### src/rtl/muxn_pkg.sv
// Shared definitions for the muxn_stream multiplexer: mode selectors,
// bus-size limits and the channel-slice helper.
package muxn_pkg;

    localparam int MODE_SEL = 0;  // channel picked by the external sel port
    localparam int MODE_RR  = 1;  // channel picked by round-robin arbitration

    localparam int MAX_N = 16;
    localparam int MAX_W = 64;
    localparam int BUS_W = MAX_N * MAX_W;

    // Returns channel idx of a packed channel bus whose channels are w bits wide.
    // The result is MAX_W bits wide and carries neighbouring-channel bits above w,
    // so the caller truncates to its own width.
    function automatic logic [MAX_W-1:0] channel_slice(
        input logic [BUS_W-1:0] bus,
        input int unsigned      idx,
        input int unsigned      w
    );
        logic [BUS_W-1:0] shifted;
        shifted = bus >> (idx * w);
        return shifted[MAX_W-1:0];
    endfunction

endpackage

### src/rtl/muxn_stream_rr_arbiter.sv
// Round-robin arbiter: combinational priority search starting at ptr, plus the
// ptr register, which moves to one past the granted channel when advance_i is set.
module rr_arbiter #(
    parameter int N  = 4,
    parameter int SW = $clog2(N)
) (
    input  logic          clk,
    input  logic          rst_n,
    input  logic [N-1:0]  req_i,
    input  logic          advance_i,
    output logic          grant_valid_o,
    output logic [SW-1:0] grant_idx_o
);

    logic [SW-1:0]  ptr_q, ptr_d;
    logic [2*N-1:0] req_dbl;
    logic [N-1:0]   req_rot;
    logic [SW:0]    idx_sum;

    // Rotate the requests so that bit 0 is the channel at ptr.
    assign req_dbl = {req_i, req_i} >> ptr_q;
    assign req_rot = req_dbl[N-1:0];

    // Lowest rotated request wins; map its offset back to an absolute index mod N.
    always_comb begin
        // NOTE: every output of a combinational block gets a default first,
        // otherwise paths that skip an assignment infer a latch.
        grant_valid_o = 1'b0;
        idx_sum       = '0;
        for (int i = N - 1; i >= 0; i--) begin
            if (req_rot[i]) begin
                grant_valid_o = 1'b1;
                idx_sum       = {1'b0, ptr_q} + (SW+1)'(i);
            end
        end
        if (idx_sum >= (SW+1)'(N)) begin
            idx_sum = idx_sum - (SW+1)'(N);
        end
        grant_idx_o = idx_sum[SW-1:0];
    end

    // The next search starts one past the channel just granted, wrapping at N-1.
    always_comb begin
        ptr_d = ptr_q;
        if (advance_i) begin
            ptr_d = (grant_idx_o == SW'(N - 1)) ? '0 : grant_idx_o + 1'b1;
        end
    end

    // Pointer register.
    always_ff @(posedge clk or negedge rst_n) begin
        // NOTE: state registers use non-blocking assignments so every flop
        // samples the pre-edge values, whatever order the blocks are evaluated in.
        if (!rst_n) begin
            ptr_q <= '0;
        end else begin
            ptr_q <= ptr_d;
        end
    end

endmodule

### src/rtl/muxn_stream.sv
// N-channel, W-bit stream multiplexer. The chosen channel comes from sel
// (MODE_SEL) or from round-robin arbitration (MODE_RR). The chosen word goes
// into a single-entry output register with a valid/ready handshake. The
// register can take a new word on the same edge its old word drains, so the
// multiplexer sustains one word per cycle.
module muxn_stream
    import muxn_pkg::*;
#(
    parameter int N    = 4,
    parameter int W    = 8,
    parameter int MODE = MODE_SEL,
    parameter int SW   = $clog2(N)
) (
    input  logic           clk,
    input  logic           rst_n,
    input  logic [N*W-1:0] in_data,
    input  logic [N-1:0]   in_valid,
    output logic [N-1:0]   in_ready,
    input  logic [SW-1:0]  sel,
    output logic [W-1:0]   out_data,
    output logic           out_valid,
    input  logic           out_ready,
    output logic [SW-1:0]  out_grant
);

    logic             out_valid_q, out_valid_d;
    logic [W-1:0]     out_data_q, out_data_d;
    logic [SW-1:0]    out_grant_q, out_grant_d;

    logic             can_load;
    logic             load;
    logic             chosen_valid;
    logic [SW-1:0]    chosen_idx;
    logic [BUS_W-1:0] data_ext;
    logic [W-1:0]     words [N];
    logic [W-1:0]     load_word;

    // The register can accept a word when it is empty or draining this cycle.
    // rst_n gates it so that no channel sees ready while reset is held.
    assign can_load = rst_n && (!out_valid_q || out_ready);
    assign load     = can_load && chosen_valid;

    assign data_ext = BUS_W'(in_data);

    for (genvar g = 0; g < N; g++) begin : g_words
        assign words[g] = W'(channel_slice(data_ext, g, W));
    end

    if (MODE == MODE_RR) begin : g_rr
        logic unused_sel;
        assign unused_sel = ^sel;

        rr_arbiter #(
            .N  (N),
            .SW (SW)
        ) u_arb (
            .clk           (clk),
            .rst_n         (rst_n),
            .req_i         (in_valid),
            .advance_i     (load),
            .grant_valid_o (chosen_valid),
            .grant_idx_o   (chosen_idx)
        );
    end else begin : g_sel
        // Direct select decode. A sel value of N or more matches no channel.
        always_comb begin
            chosen_valid = 1'b0;
            chosen_idx   = sel;
            for (int i = 0; i < N; i++) begin
                if (sel == SW'(i) && in_valid[i]) begin
                    chosen_valid = 1'b1;
                end
            end
        end
    end

    assign in_ready = load ? (N'(1) << chosen_idx) : '0;

    // AND-OR mux on the one-hot ready vector selects the word being loaded.
    always_comb begin
        load_word = '0;
        for (int i = 0; i < N; i++) begin
            if (in_ready[i]) begin
                load_word = load_word | words[i];
            end
        end
    end

    // Next-state for the output stage: load replaces the word, drain-only empties it.
    always_comb begin
        out_valid_d = out_valid_q;
        out_data_d  = out_data_q;
        out_grant_d = out_grant_q;
        if (load) begin
            out_valid_d = 1'b1;
            out_data_d  = load_word;
            out_grant_d = chosen_idx;
        end else if (out_valid_q && out_ready) begin
            out_valid_d = 1'b0;
        end
    end

    // Output register stage.
    always_ff @(posedge clk or negedge rst_n) begin
        if (!rst_n) begin
            out_valid_q <= 1'b0;
            out_data_q  <= '0;
            out_grant_q <= '0;
        end else begin
            out_valid_q <= out_valid_d;
            out_data_q  <= out_data_d;
            out_grant_q <= out_grant_d;
        end
    end

    assign out_valid = out_valid_q;
    assign out_data  = out_data_q;
    assign out_grant = out_grant_q;

endmodule

### config.mk
export PLATFORM = asap7
export DESIGN_NAME = muxn_stream
export DESIGN_NICKNAME = d
export VERILOG_FILES = /design/src/rtl/muxn_pkg.sv /design/src/rtl/muxn_stream_rr_arbiter.sv /design/src/rtl/muxn_stream.sv
export SDC_FILE = /design/constraint.sdc
export NUM_CORES = 1
export LEC_CHECK = 0
export BUFFER_PORTS_ARGS = -buffer_cell BUFx2_ASAP7_75t_R
export CAP_MARGIN = 20
export CORE_ASPECT_RATIO = 1.5
export CORE_UTILIZATION = 50
export CORNER = WC
export CTS_BUF_LIST = BUFx16f_ASAP7_75t_R
export CTS_CLUSTER_DIAMETER = 5
export CTS_CLUSTER_SIZE = 10
export DETAILED_ROUTE_END_ITERATION = 8
export PLACE_DENSITY = 0.86
export SLEW_MARGIN = 20
export SYNTH_ARGS = -nofsm -noshare
export SYNTH_HDL_FRONTEND = slang
export SYNTH_SLANG_ARGS = --single-unit
### constraint.sdc
# times in ps, capacitances in fF
create_clock -name clk -period 950 [get_ports clk]
set_clock_uncertainty 5 [all_clocks]
set_input_delay 190 -clock clk [delete_from_list [all_inputs] [get_ports clk]]
set_output_delay 190 -clock clk [all_outputs]
set_load 1 [all_outputs]
### asap7_excerpts/config.mk
# From asap7/config.mk (excerpt)
# The design's config.mk overrides what is set with ?=.
export DONT_USE_CELLS          = *x1p*_ASAP7* *xp*_ASAP7*
export DONT_USE_CELLS          += SDF* ICG*
export PLACE_DENSITY ?= 0.60
export MIN_ROUTING_LAYER       ?= M2
export MIN_CLK_ROUTING_LAYER   ?= M4
export MAX_ROUTING_LAYER       ?= M7
### asap7_excerpts/tech.lef
# From asap7/lef/asap7_tech_1x_201209.lef (excerpt)
LAYER M1
  TYPE ROUTING ;
  DIRECTION VERTICAL ;
  PITCH 0.036 ;
  WIDTH 0.018 ;
END M1
LAYER M2
  TYPE ROUTING ;
  DIRECTION HORIZONTAL ;
  WIDTH 0.018 ;
  PITCH 0.045 0.036 ;
END M2
LAYER M3
  TYPE ROUTING ;
  DIRECTION VERTICAL ;
  PITCH 0.036 ;
  WIDTH 0.018 ;
END M3
LAYER M4
  TYPE ROUTING ;
  DIRECTION HORIZONTAL ;
  PITCH 0.048 ;
  WIDTH 0.024 ;
END M4
LAYER M5
  TYPE ROUTING ;
  DIRECTION VERTICAL ;
  PITCH 0.048 ;
  WIDTH 0.024 ;
END M5
LAYER M6
  TYPE ROUTING ;
  DIRECTION HORIZONTAL ;
  PITCH 0.064 ;
  WIDTH 0.032 ;
END M6
LAYER M7
  TYPE ROUTING ;
  DIRECTION VERTICAL ;
  PITCH 0.064 ;
  WIDTH 0.032 ;
  TYPE ROUTING ;
  DIRECTION VERTICAL ;
END M7
# From asap7/lef/asap7sc7p5t_28_R_1x_220121a.lef (excerpt)
SITE asap7sc7p5t
  CLASS CORE ;
  SIZE 0.054 BY 0.270 ;
END asap7sc7p5t
### asap7_excerpts/setRC.tcl
# From asap7/setRC.tcl (excerpt)
# Resistance in kohm and capacitance in fF, per um of wire. Final timing uses extracted values instead.
set_layer_rc -layer M2 -resistance 4.62311E-02 -capacitance 1.84542E-01
set_layer_rc -layer M3 -resistance 3.63251E-02 -capacitance 1.53955E-01
set_layer_rc -layer M4 -resistance 2.03083E-02 -capacitance 1.89434E-01
set_layer_rc -layer M5 -resistance 1.93005E-02 -capacitance 1.71593E-01
set_layer_rc -layer M6 -resistance 1.18619E-02 -capacitance 1.76146E-01
set_layer_rc -layer M7 -resistance 1.25311E-02 -capacitance 1.47030E-01
set_wire_rc -signal -resistance 3.23151E-02 -capacitance 1.73323E-01
set_wire_rc -clock -resistance 5.13971E-02 -capacitance 1.44549E-01
### asap7_excerpts/cells.lib
/* An excerpt, not the whole library; the values are those that the flow read. It holds, for a
   selection of cell families, the type with the most total area after synthesis (run 1). It also
   covers part of the worst setup path after layout (run 1). Some of that path's arcs have their
   delay table, with only the index points near the path's slews and loads. Of an arc's conditions,
   only those that set its delay on the path are kept. The other tables are samples, cut to their
   first index points. All files have the units and conditions of the first. Other cells, attributes
   and tables are omitted. */
/* asap7/lib/NLDM/asap7sc7p5t_AO_RVT_SS_nldm_211120.lib.gz */
library (asap7sc7p5t_AO_RVT_SS_nldm_211120) {
  delay_model : table_lookup;
  capacitive_load_unit (1,ff);
  leakage_power_unit : "1pW";
  time_unit : "1ps";
  voltage_unit : "1V";
  input_threshold_pct_fall : 50;
  input_threshold_pct_rise : 50;
  nom_temperature : 100;
  nom_voltage : 0.63;
  output_threshold_pct_fall : 50;
  output_threshold_pct_rise : 50;
  slew_lower_threshold_pct_fall : 10;
  slew_lower_threshold_pct_rise : 10;
  slew_upper_threshold_pct_fall : 90;
  slew_upper_threshold_pct_rise : 90;
  operating_conditions (PVT_0P63V_100C) {
    process : 1;
    temperature : 100;
    voltage : 0.63;
  }
  lu_table_template (delay_template_7x7_x1) {
    variable_1 : input_net_transition;
    variable_2 : total_output_net_capacitance;
  }
  cell (AO211x2_ASAP7_75t_R) {
    area : 0.23328;
    pin (Y) {
      direction : output;
      function : "(A1 * A2) + (B) + (C)";
      timing () {
        related_pin : "C";
        timing_sense : positive_unate;
        timing_type : combinational;
        when : "(A1 * !A2 * !B)";
        cell_rise (delay_template_7x7_x1) {
          index_1 ("40, 80, 160");
          index_2 ("2.88, 5.76, 11.52, 23.04");
          values ( \
            "48.4014, 58.3731, 77.2288, 114.307", \
            "60.7239, 70.8862, 89.7783, 126.825", \
            "78.7306, 89.261, 108.323, 145.591" \
          );
        }
      }
    }
    pin (A1) {
      direction : input;
      capacitance : 0.843544;
    }
    pin (A2) {
      direction : input;
      capacitance : 0.793978;
    }
    pin (B) {
      direction : input;
      capacitance : 0.768002;
    }
    pin (C) {
      direction : input;
      capacitance : 0.807729;
    }
  }
  cell (AO31x2_ASAP7_75t_R) {
    area : 0.23328;
    leakage_power () {
      value : 2994.63;
    }
    pin (Y) {
      direction : output;
      function : "(A1 * A2 * A3) + (B)";
    }
    pin (A1) {
      direction : input;
      capacitance : 1.02485;
    }
    pin (A2) {
      direction : input;
      capacitance : 0.952211;
    }
    pin (A3) {
      direction : input;
      capacitance : 0.942882;
    }
    pin (B) {
      direction : input;
      capacitance : 0.85922;
    }
  }
}
/* asap7/lib/NLDM/asap7sc7p5t_INVBUF_RVT_SS_nldm_220122.lib.gz */
library (asap7sc7p5t_INVBUF_RVT_SS_nldm_211120) {
  lu_table_template (delay_template_7x7_x1) {
    variable_1 : input_net_transition;
    variable_2 : total_output_net_capacitance;
  }
  cell (BUFx2_ASAP7_75t_R) {
    area : 0.0729;
    pin (Y) {
      direction : output;
      function : "A";
      timing () {
        related_pin : "A";
        timing_sense : positive_unate;
        timing_type : combinational;
        cell_rise (delay_template_7x7_x1) {
          index_1 ("5, 10, 20, 40");
          index_2 ("1.44, 2.88");
          values ( \
            "24.4071, 29.7048", \
            "26.3042, 31.6256", \
            "29.897, 35.1704", \
            "36.702, 41.9959" \
          );
        }
        cell_fall (delay_template_7x7_x1) {
          index_1 ("5, 10, 20");
          index_2 ("2.88, 5.76, 11.52");
          values ( \
            "32.3373, 40.2369, 54.6986", \
            "33.9744, 41.8852, 56.3616", \
            "37.607, 45.5072, 60.0092" \
          );
        }
      }
    }
    pin (A) {
      direction : input;
      capacitance : 0.5065;
    }
  }
  cell (INVx2_ASAP7_75t_R) {
    area : 0.05832;
    pin (Y) {
      direction : output;
      function : "!A";
      timing () {
        related_pin : "A";
        timing_sense : negative_unate;
        timing_type : combinational;
        cell_rise (delay_template_7x7_x1) {
          index_1 ("40, 80, 160");
          index_2 ("5.76, 11.52, 23.04");
          values ( \
            "36.1645, 54.5015, 91.3986", \
            "49.1032, 69.9361, 106.631", \
            "65.9546, 95.3076, 137.415" \
          );
        }
      }
    }
    pin (A) {
      direction : input;
      capacitance : 1.10936;
    }
  }
}
/* asap7/lib/NLDM/asap7sc7p5t_OA_RVT_SS_nldm_211120.lib.gz */
library (asap7sc7p5t_OA_RVT_SS_nldm_211120) {
  power_lut_template (power_template_7x7_x1) {
    variable_1 : input_transition_time;
    variable_2 : total_output_net_capacitance;
  }
  cell (OA31x2_ASAP7_75t_R) {
    area : 0.2187;
    leakage_power () {
      value : 2575.97;
    }
    pin (Y) {
      direction : output;
      function : "(A1 * B1) + (A2 * B1) + (A3 * B1)";
      internal_power () {
        related_pin : "B1";
        when : "(!A1 * !A2 * A3)";
        rise_power (power_template_7x7_x1) {
          index_1 ("5, 10, 20");
          index_2 ("1.44, 2.88");
          values ( \
            "0.137822, 0.142728", \
            "0.136596, 0.14113", \
            "0.134901, 0.139285" \
          );
        }
      }
    }
    pin (A1) {
      direction : input;
      capacitance : 0.82115;
    }
    pin (A2) {
      direction : input;
      capacitance : 0.825409;
    }
    pin (A3) {
      direction : input;
      capacitance : 1.00409;
    }
    pin (B1) {
      direction : input;
      capacitance : 0.466158;
    }
  }
}
/* asap7/lib/NLDM/asap7sc7p5t_SEQ_RVT_SS_nldm_220123.lib */
library (asap7sc7p5t_SEQ_RVT_SS_nldm_220123) {
  power_lut_template (passive_power_template_7x1) {
    variable_1 : input_transition_time;
  }
  cell (DFFASRHQNx1_ASAP7_75t_R) {
    area : 0.37908;
    leakage_power () {
      value : 4004.39;
    }
    pin (QN) {
      direction : output;
      function : "IQN";
    }
    pin (CLK) {
      direction : input;
      capacitance : 0.433982;
      internal_power () {
        when : "(!D * !RESETN * !SETN * !QN)";
        rise_power (passive_power_template_7x1) {
          index_1 ("5, 10");
          values ( \
            "0.212268, 0.210696" \
          );
        }
      }
    }
    pin (D) {
      direction : input;
      capacitance : 0.527811;
    }
    pin (RESETN) {
      direction : input;
      capacitance : 0.704025;
    }
    pin (SETN) {
      direction : input;
      capacitance : 1.02641;
    }
    ff (IQN,IQNN) {
      clear : "!SETN";
      clocked_on : "CLK";
      next_state : "!D";
      preset : "!RESETN";
    }
  }
}
/* asap7/lib/NLDM/asap7sc7p5t_SIMPLE_RVT_SS_nldm_211120.lib.gz */
library (asap7sc7p5t_SIMPLE_RVT_SS_nldm_211120) {
  lu_table_template (delay_template_7x7_x1) {
    variable_1 : input_net_transition;
    variable_2 : total_output_net_capacitance;
  }
  cell (AND2x2_ASAP7_75t_R) {
    area : 0.08748;
    pin (Y) {
      direction : output;
      function : "(A * B)";
      timing () {
        related_pin : "A";
        timing_sense : positive_unate;
        timing_type : combinational;
        cell_rise (delay_template_7x7_x1) {
          index_1 ("40, 80");
          index_2 ("1.44, 2.88");
          values ( \
            "37.2507, 42.8406", \
            "44.7784, 50.621" \
          );
        }
      }
    }
    pin (A) {
      direction : input;
      capacitance : 0.447496;
    }
    pin (B) {
      direction : input;
      capacitance : 0.490388;
    }
  }
  cell (AND3x2_ASAP7_75t_R) {
    area : 0.10206;
    pin (Y) {
      direction : output;
      function : "(A * B * C)";
      timing () {
        related_pin : "C";
        timing_sense : positive_unate;
        timing_type : combinational;
        cell_rise (delay_template_7x7_x1) {
          index_1 ("40, 80");
          index_2 ("2.88, 5.76");
          values ( \
            "55.1477, 66.2", \
            "62.2038, 73.385" \
          );
        }
      }
    }
    pin (A) {
      direction : input;
      capacitance : 0.548068;
    }
    pin (B) {
      direction : input;
      capacitance : 0.509482;
    }
    pin (C) {
      direction : input;
      capacitance : 0.542222;
    }
  }
}
# Use of the excerpt's cells after synthesis (run 1)
# synth_cells_by_type
cell	n	area_um2
DFFASRHQNx1	11	4.170
OA31x2	7	1.531
AO31x2	5	1.166
AND2x2	11	0.962
AO211x2	2	0.467
AND3x2	1	0.102
BUFx2	1	0.073
INVx2	1	0.058
types not in the excerpt (21)	53	5.322
all cells	92	13.851

# Slew, load and delay along the final worst setup path (run 1)
# Loads are pin plus wire capacitance. Wire resistance can move a delay away from a plain table lookup.
# layout_path_start
path_type	input port to output port
port_arrival_ps	190.0
# layout_arcs
cell	pins	edges	wire_delay_in_ps	in_slew_ps	fanout	load_fF	arc_delay_ps	out_arrival_ps
BUFx2	A->Y	fall->fall	0.0	0.1	12	8.66	45.6	235.6
INVx2	A->Y	fall->rise	0.3	52.4	11	7.26	44.7	280.6
AO211x2	C->Y	rise->rise	1.0	63.2	7	6.17	66.9	348.5
AND3x2	C->Y	rise->rise	0.2	54.1	6	3.89	61.4	410.1
AND2x2	A->Y	rise->rise	0.3	41.0	1	0.58	34.1	444.5
BUFx2	A->Y	rise->rise	0.0	13.8	1	1.26	27.0	471.5
# layout_path_end
arrival_ps	471.6
t_required_ps	755.0
slack_ps	283.4

==> results of run 1 <==
[worst max-delay path, stage by stage]
cell and delay [ps]:
BUFx2 46, INVx2 45, AO211x2 67, AND3x2 61, AND2x2 34, BUFx2 27
[layer usage]
metal	track usage, %	share of wire [%]	up-vias
M2	11.74	28	560
M1	-	-	459
M7	0	0	-
M5	6.194	12	0
M4	2.469	7.8	40
M3	16.91	52	73
M6	0	0	0
[cell type report]
| cell class | count | area, sq um | area share, % |
|---|---|---|---|
| Inverter | 13 | 0.6269 | 3.114 |
| Clock buffer | 3 | 0.9623 | 4.779 |
| Sequential cell | 11 | 4.170 | 20.71 |
| Tap cell | 46 | 1.341 | 6.662 |
| Tie cell | 11 | 0.4811 | 2.390 |
| Timing Repair Buffer | 55 | 4.010 | 19.91 |
| Multi-Input combinational cell | 62 | 8.500 | 42.22 |
| Clock inverter | 1 | 0.04374 | 0.2172 |
[sequential cells by signal (all words and copies together) (netlist names)]
name,cells
out_data,8
out_valid,1
out_grant,2
[how the worst min path moves through the flow]
stage | startpoint | endpoint
2_1_floorplan | out_valid$_DFFE_PN0P_ | out_valid$_DFFE_PN0P_
3_3_place_gp | out_grant[0]$_DFFE_PN0P_ | out_grant[0]$_DFFE_PN0P_
3_5_place_dp | out_grant[0]$_DFFE_PN0P_ | out_grant[0]$_DFFE_PN0P_
4_1_cts | out_grant[0]$_DFFE_PN0P_ | out_grant[0]$_DFFE_PN0P_
5_1_grt | out_grant[1]$_DFFE_PN0P_ | out_grant[1]$_DFFE_PN0P_
6_report | out_grant[0]$_DFFE_PN0P_ | out_grant[0]$_DFFE_PN0P_
[layout by cell type, fill, tap and decap left out, drive strengths merged]
master | netlist | final
AO222 | 4 | 4
OR3 | 1 | 1
AO22 | 3 | 3
AO21 | 7 | 7
AO31 | 5 | 5
OA31 | 7 | 7
BUF | 5 | 58
AND4 | 2 | 2
AO211 | 2 | 2
AO221 | 4 | 4
NOR2 | 1 | 1
NAND2 | 2 | 2
AND3 | 7 | 7
DFFASRHQN | 11 | 11
AND2 | 13 | 13
OA21 | 1 | 1
INV | 13 | 14
OR2 | 1 | 1
AOI211 | 2 | 2
TIEHI | 1 | 11
[power by group through the flow]
stage          clock, mW  sequential [mW]  combinational, mW
6_report          0.0219           0.0135             0.0186
3_3_place_gp           0           0.0136             0.0185
4_1_cts           0.0220           0.0136             0.0188
5_1_grt           0.0224           0.0137             0.0196
3_5_place_dp           0           0.0137             0.0188
2_1_floorplan          0           0.0136             0.0126
[logic make-up (layout without fill, tap and decap cells)]
family,after synthesis,in the layout
compound gates,35,35
buf+inv,18,72
flops,11,11
other cells,1,11
simple gates,27,27
[per-stage QoR]
| stage | setup slack (ps) | instances | power [mW] |
|---|---|---|---|
| floorplan | 381.6 | 102 | 0.02618 |
| global placement | 288.2 | 198 | 0.03213 |
| detailed placement | 281.8 | 198 | 0.03244 |
| CTS | 281.3 | 202 | 0.05444 |
| global route | 269.2 | 202 | 0.05567 |
| finish | 283.4 | 202 | 0.05409 |
==> impl_metrics.toml, run 1 <==
[outcome]
status = "finished clean"

[clock_tree]
clk_latency_ps = 48
cts_buffer_depth = 2
h-tree-depth = 1
clkSinkCount = 11
cts_tree = "done"
post-cts-setup-buffer-count = 0
cts_resized = 0
cts-root-buf = "BUFx16f"
cts_buffers = 3
cts_hold_buf = 0
clk_pin_slew_ps = 11

[synthesis]
ys_types = 29
synth_ff_type = "DFFASRHQNx1"
synth_xor_area_share_pct = 0
synth.avg_cell_area_sq_um = 0.1506
synth_comb_area_leader = "compound AO/OA/AOI/OAI gates"
synth_top_area_share_pct = 30.11
synthCells = 92
ys_top_cells_by_area = "DFFASRHQNx1 (30%), OA31x2 (11%), AO31x2 (8.4%), AND2x2 (6.9%), AO222x2 (5.1%)"
synthSimpleGateAreaFrac_pct = 18.21
ys_warn_count = 1
synth_async_sr_flop_share_pct = 100.0
synth_seq_cells = 11
synthAdderAreaFrac_pct = 0
yosysSeqAreaShare_pct = 30.11
synth-compound-area-share_pct = 43.16
synth_top_cell_by_area = "DFFASRHQNx1"
ys_top_cells_by_count = "AND2x2 (11), DFFASRHQNx1 (11), INVx1 (11)"
netlist_area_sq_um = 13.85

[placed_design]
dp_hpwl_um = 279.6
placed_area_sq_um = 19.13
io_buffers = 55
place_congestion = 0.5104

[timing]
finalSetupViolCount = 0
fmax_mhz = 1500
finalCritPeriodShare_pct = 70.17
rsz0062_at_grt = "false"
hold_slack_ps = 102.2
fin_crit_ps = 666.6
finalHoldViolations = 0
fin_tns_setup_ps = 0
tightest_slew_ps = 108.5
maxSlewViolCount = 0
worst_slew_margin_rel_pct = 66.09

[global_route]
grt_max_degree = 15
grt_pass1_wl_um = 505
track_usage_pct = 7.621
grt_pass1_vias = 1183
grt_overflow = 0

[finish]
finalNetCount = 198
area_delta_synth_final_pct = 45.37
utilization_pct = 76.00
finalInstanceArea_sq_um = 20.14
fillCellCount = 148
antenna_cells = 0
drive_above_1_share_pct = 63.46

[floorplan]
die_y_um = 8.446
pin_count = 56
core_sq_um = 26.49
num_rows = 23
die_w_um = 6.297
initial_core_util_pct = 52.28
dieArea_sq_um = 53.18

[power_and_ir_drop]
p_per_area_nw_per_um2 = 2686
internal_power_uw = 40.47
p_comb_share_pct = 34.4
p_sw_share_pct = 24.81
vdd_drop_max_uv = 1854
power_leakage_nw = 196.2
seqPwrFrac_pct = 25.0
clock_power_share_pct = 40.6
power.switching_uw = 13.42

[critical_path]
path_max_fanout = 12
timing.rr.start = "out_valid$_DFFE_PN0P_"
r2r_slack_ps = 587
worst_setup_path_startpoint = "sel[1]"
cp_data_required_time_ps = 755
cp-start-kind = "input pin"
cp.arrival_ps = 472
reg2reg_to = "out_data[7]$_DFFE_PN0P_"
end_kind = "primary output"
crit_end = "in_ready[0]"
reg2reg_depth = 4
crit_type = "input pin to primary output"

[route]
ant_nets = 0
routed_via_density = 5.604
wire_per_inst_um = 1.520
dr_wl_m4_um = 24
m2_length_um = 85
m3WireLength_um = 159
drcViolationCount = 0
routed_wl_um = 307
drtIter0Drc = 19
drtPass1Iterations = 4
vias = 1132

[hold_path]
worstHoldPathCells = 2
min_path_type = "flip-flop to flip-flop"

[run]
cap_violations = 0
Power figures use the tool's default switching activity.
==> run 2, diff against run 1 <==
--- a/config.mk
+++ b/config.mk
@@ -8,13 +8,13 @@
 export BUFFER_PORTS_ARGS = -buffer_cell BUFx2_ASAP7_75t_R
 export CAP_MARGIN = 20
 export CORE_ASPECT_RATIO = 1.5
-export CORE_UTILIZATION = 50
+export CORE_UTILIZATION = 47
 export CORNER = WC
 export CTS_BUF_LIST = BUFx16f_ASAP7_75t_R
 export CTS_CLUSTER_DIAMETER = 5
 export CTS_CLUSTER_SIZE = 10
 export DETAILED_ROUTE_END_ITERATION = 8
-export PLACE_DENSITY = 0.86
+export PLACE_DENSITY = 0.82
 export SLEW_MARGIN = 20
 export SYNTH_ARGS = -nofsm -noshare
 export SYNTH_HDL_FRONTEND = slang
==> constraint.sdc (replaced) <==
# times in ps, capacitances in fF
create_clock -name clk -period 650 [get_ports clk]
set_clock_uncertainty 5 [all_clocks]
set_input_delay 130 -clock clk [delete_from_list [all_inputs] [get_ports clk]]
set_output_delay 130 -clock clk [all_outputs]
set_load 1 [all_outputs]
==> impl_metrics.toml, run 2 (same netlist as run 1, synthesis figures left out) <==
[clock_tree]
cts-root-buf = "BUFx16f"
post-cts-setup-buffer-count = 0
cts_hold_buf = 0
clk_pin_slew_ps = 12
cts_buffer_depth = 2
h-tree-depth = 1
cts_resized = 0
cts_tree = "done"
clkSinkCount = 11
cts_buffers = 3
clk_latency_ps = 48

[route]
drcViolationCount = 0
routed_wl_um = 321
ant_nets = 0
vias = 1157
wire_per_inst_um = 1.574
routed_via_density = 5.672
drtPass1Iterations = 2
drtIter0Drc = 36

[timing]
tightest_slew_ps = 106.9
fin_crit_ps = 547.7
fmax_mhz = 1826
worst_slew_margin_rel_pct = 66.60
finalHoldViolations = 0
rsz0062_at_grt = "false"
finalCritPeriodShare_pct = 84.26
maxSlewViolCount = 0
finalSetupViolCount = 0
fin_tns_setup_ps = 0

[floorplan]
initial_core_util_pct = 48.87
die_y_um = 8.648
dieArea_sq_um = 55.62
core_sq_um = 28.34
pin_count = 56
die_w_um = 6.432
num_rows = 24

[critical_path]
r2r_slack_ps = 293
cp_data_required_time_ps = 515
cp-start-kind = "input pin"
path_max_fanout = 12
crit_type = "input pin to primary output"
end_kind = "primary output"
cp.arrival_ps = 413
reg2reg_depth = 4
reg2reg_to = "out_data[6]$_DFFE_PN0P_"
timing.rr.start = "out_valid$_DFFE_PN0P_"
worst_setup_path_startpoint = "sel[1]"
crit_end = "in_ready[0]"

[global_route]
track_usage_pct = 7.508
grt_max_degree = 15
grt_overflow = 0
grt_pass1_wl_um = 540
grt_pass1_vias = 1248

[finish]
final_cells = 204
finalNetCount = 198
largest_register_ffs = 8
area_delta_synth_final_pct = 45.79
final_cell_mix = "BUFx2 (55), INVx1 (12), AND2x2 (11), DFFASRHQNx1 (11), TIEHIx1 (11)"
antenna_cells = 0
drive_above_1_share_pct = 63.46
final_common_cell = "BUFx2"

[power_and_ir_drop]
vdd_drop_max_uv = 2025
p_total_uw = 79.06
power_leakage_nw = 196.2
p_per_area_nw_per_um2 = 3915

[placed_design]
place_congestion = 0.5260
io_buffers = 55
dp.cells = 200
dp_hpwl_um = 286.8

[hold_path]
min_path_type = "input pin to asynchronous set/reset pin"

[run]
cap_violations = 0

[outcome]
status = "finished clean"
## run 2: cell counts in the layout (fill, tap and decap cells not counted)
Identical to the previous run, type by type.
## run 2: power by group
group | switching (mW) | internal (mW)
registers | 0.00103 | 0.0187
logic | 0.0116 | 0.0154
clock network | 0.00703 | 0.0251
## run 2: per-layer routing
metal	GRT usage (%)	vias up	routed length, um
M1	-	459	-
M2	12.49	587	94
M3	16.05	71	168
M4	1.660	40	19
M5	6.222	0	39
M6	0	0	0
M7	0	-	0
## run 2: worst max-delay path: stages
cell,delay (ps)
BUFx2,46
INVx2,46
AO211x2,67
AND3x2,61
AND2x2,34
BUFx2,27
## run 2: worst min-delay path by stage
| stage | cells past startpoint | start | slack [ps] | endpoint |
|---|---|---|---|---|
| floorplan | 0 | rst_n | 97 | out_data[0]$_DFFE_PN0P_ |
| global placement | 2 | out_grant[1]$_DFFE_PN0P_ | 102 | out_grant[1]$_DFFE_PN0P_ |
| detailed placement | 2 | out_grant[0]$_DFFE_PN0P_ | 103 | out_grant[0]$_DFFE_PN0P_ |
| CTS | 1 | rst_n | 87 | out_data[7]$_DFFE_PN0P_ |
| global route | 1 | rst_n | 90 | out_data[7]$_DFFE_PN0P_ |
| finish | 1 | rst_n | 87 | out_data[7]$_DFFE_PN0P_ |
## run 2: cell type report
type                       instances  area [sq um]
timing repair buffer              55         4.010
tap                               48         1.400
multi-input combinational         62         8.500
clock buffer                       3        0.9623
fill                             162         8.150
sequential                        11         4.170
tie                               11        0.4811
clock inverter                     1       0.04374
inverter                          13        0.6269
## run 2: through the flow
step	setup WS (ps)	area, sq um	hold slack (ps)	util, %
finish	102.3	20.19	86.51	71.24
global route	89.29	20.19	90.07	71.24
CTS	102.0	20.19	87.11	71.24
detailed placement	102.1	19.19	102.8	67.70
global placement	108.4	19.19	102.0	67.70
floorplan	201.6	14.29	96.75	-
==> run 3, diff against run 2 <==
==> constraint.sdc (replaced) <==
# times in ps, capacitances in fF
create_clock -name clk -period 570 [get_ports clk]
set_clock_uncertainty 5 [all_clocks]
set_input_delay 114 -clock clk [delete_from_list [all_inputs] [get_ports clk]]
set_output_delay 114 -clock clk [all_outputs]
set_load 1 [all_outputs]
==> impl_metrics.toml, run 3 (same netlist as run 1, synthesis figures left out) <==
[critical_path]
end_kind = "primary output"
critical_path.cell_chain = "BUFx2 -> AND2x2 -> AO211x2 -> AND3x2 -> AND2x2 -> BUFx2"
path_max_fanout = 13
path_buf_inv = 2
worst_path_largest_cell_delay_ps = 62
cp-start-kind = "input pin"
crit_type = "input pin to primary output"
crit_family = "simple AND/OR/NAND/NOR gates"
cp_slowest_cell = "AND3x2"
cp_data_required_time_ps = 451
cp.arrival_ps = 391
r2r_slack_ps = 208

[global_route]
grt_pass1_wl_um = 525
grt_pass1_vias = 1247
grt_overflow = 0
track_usage_pct = 7.445
grt_max_degree = 15

[finish]
finalNetCount = 199
area_delta_synth_final_pct = 46.32
largest_register_ffs = 8
final_common_cell = "BUFx2"
utilization_pct = 71.50
finalInstanceArea_sq_um = 20.27
final_cell_mix = "BUFx2 (56), INVx1 (12), AND2x2 (11), DFFASRHQNx1 (11), TIEHIx1 (11)"
antenna_cells = 0
drive_above_1_share_pct = 63.69

[floorplan]
core_sq_um = 28.34
num_rows = 24
die_w_um = 6.432
dieArea_sq_um = 55.62
pin_count = 56
initial_core_util_pct = 48.87
die_y_um = 8.648

[power_and_ir_drop]
internal_power_uw = 67.54
p_comb_share_pct = 34.5
vdd_drop_max_uv = 2849
p_sw_share_pct = 25.21
power_leakage_nw = 197.1
seqPwrFrac_pct = 24.9
p_per_area_nw_per_um2 = 4469
power.switching_uw = 22.84
clock_power_share_pct = 40.6

[timing]
rsz0062_at_grt = "false"
maxSlewViolCount = 0
hold_slack_ps = 70.42
finalSetupViolCount = 0
fin_crit_ps = 510.2
fmax_mhz = 1960
finalCritPeriodShare_pct = 89.51
fin_tns_setup_ps = 0
finalHoldViolations = 0
post-route-worst-setup-slack_ps = 59.77
worst_slew_margin_rel_pct = 65.64
tightest_slew_ps = 110.0

[outcome]
status = "finished clean"

[clock_tree]
clk_pin_slew_ps = 12
clkSinkCount = 11
cts_buffers = 3
cts_hold_buf = 0
post-cts-setup-buffer-count = 0
cts_tree = "done"
h-tree-depth = 1
cts-root-buf = "BUFx16f"
cts_buffer_depth = 2
cts_resized = 0
clk_latency_ps = 48

[route]
drtPass1Iterations = 3
wire_per_inst_um = 1.585
drcViolationCount = 0
routed_wl_um = 325
ant_nets = 0
drtIter0Drc = 16
routed_via_density = 5.634
vias = 1155

[placed_design]
io_buffers = 55
place_congestion = 0.5277
placed_area_sq_um = 19.26
pre_cts_slack_ps = 58.06
dp_hpwl_um = 288.1

[run]
cap_violations = 0

[hold_path]
min_path_type = "input pin to asynchronous set/reset pin"
-- run 3: per-stage QoR --
stage	std cells	total power, mW
floorplan	102	0.04355
global placement	201	0.05354
detailed placement	201	0.05419
CTS	205	0.09095
global route	205	0.09294
finish	205	0.09057
-- run 3: layout make-up --
| class | instances | area (sq um) |
|---|---|---|
| clock buffers | 3 | 0.9623 |
| clock inverters | 1 | 0.04374 |
| fillers | 168 | 8.077 |
| inverters | 13 | 0.6269 |
| multi-input cells | 62 | 8.500 |
| flip-flops and latches | 11 | 4.170 |
| well taps | 48 | 1.400 |
| tie cells | 11 | 0.4811 |
| repair buffers | 56 | 4.082 |
-- run 3: routing by layer --
metal,routed length [um],global-route usage [%],vias up,part of all wire (%)
M3,174,16.27,69,54
M1,-,-,461,-
M6,0,0,0,0
M7,0,0,-,0
M4,26,2.792,40,8.0
M2,89,11.26,585,27
M5,34,5.778,0,10
-- run 3: worst paths after layout --
| path | from | end | cells past startpoint |
|---|---|---|---|
| setup / recovery | sel[0] | in_ready[2] | 6 |
| hold / removal | rst_n | out_data[6]$_DFFE_PN0P_ | 1 |
| setup reg to reg | out_valid$_DFFE_PN0P_ | out_data[3]$_DFFE_PN0P_ | 4 |
| hold reg to reg | out_grant[0]$_DFFE_PN0P_ | out_grant[0]$_DFFE_PN0P_ | 2 |
| max in group asynchronous | rst_n | out_data[0]$_DFFE_PN0P_ | 1 |
| min in group clk | out_grant[0]$_DFFE_PN0P_ | out_grant[0]$_DFFE_PN0P_ | 2 |
-- run 3: power groups by stage --
stage	clock network (mW)	logic (mW)	registers, mW
2_1_floorplan	0	0.0210	0.0226
3_3_place_gp	0	0.0309	0.0227
3_5_place_dp	0	0.0314	0.0228
4_1_cts	0.0368	0.0315	0.0226
5_1_grt	0.0374	0.0327	0.0228
6_report	0.0368	0.0313	0.0226
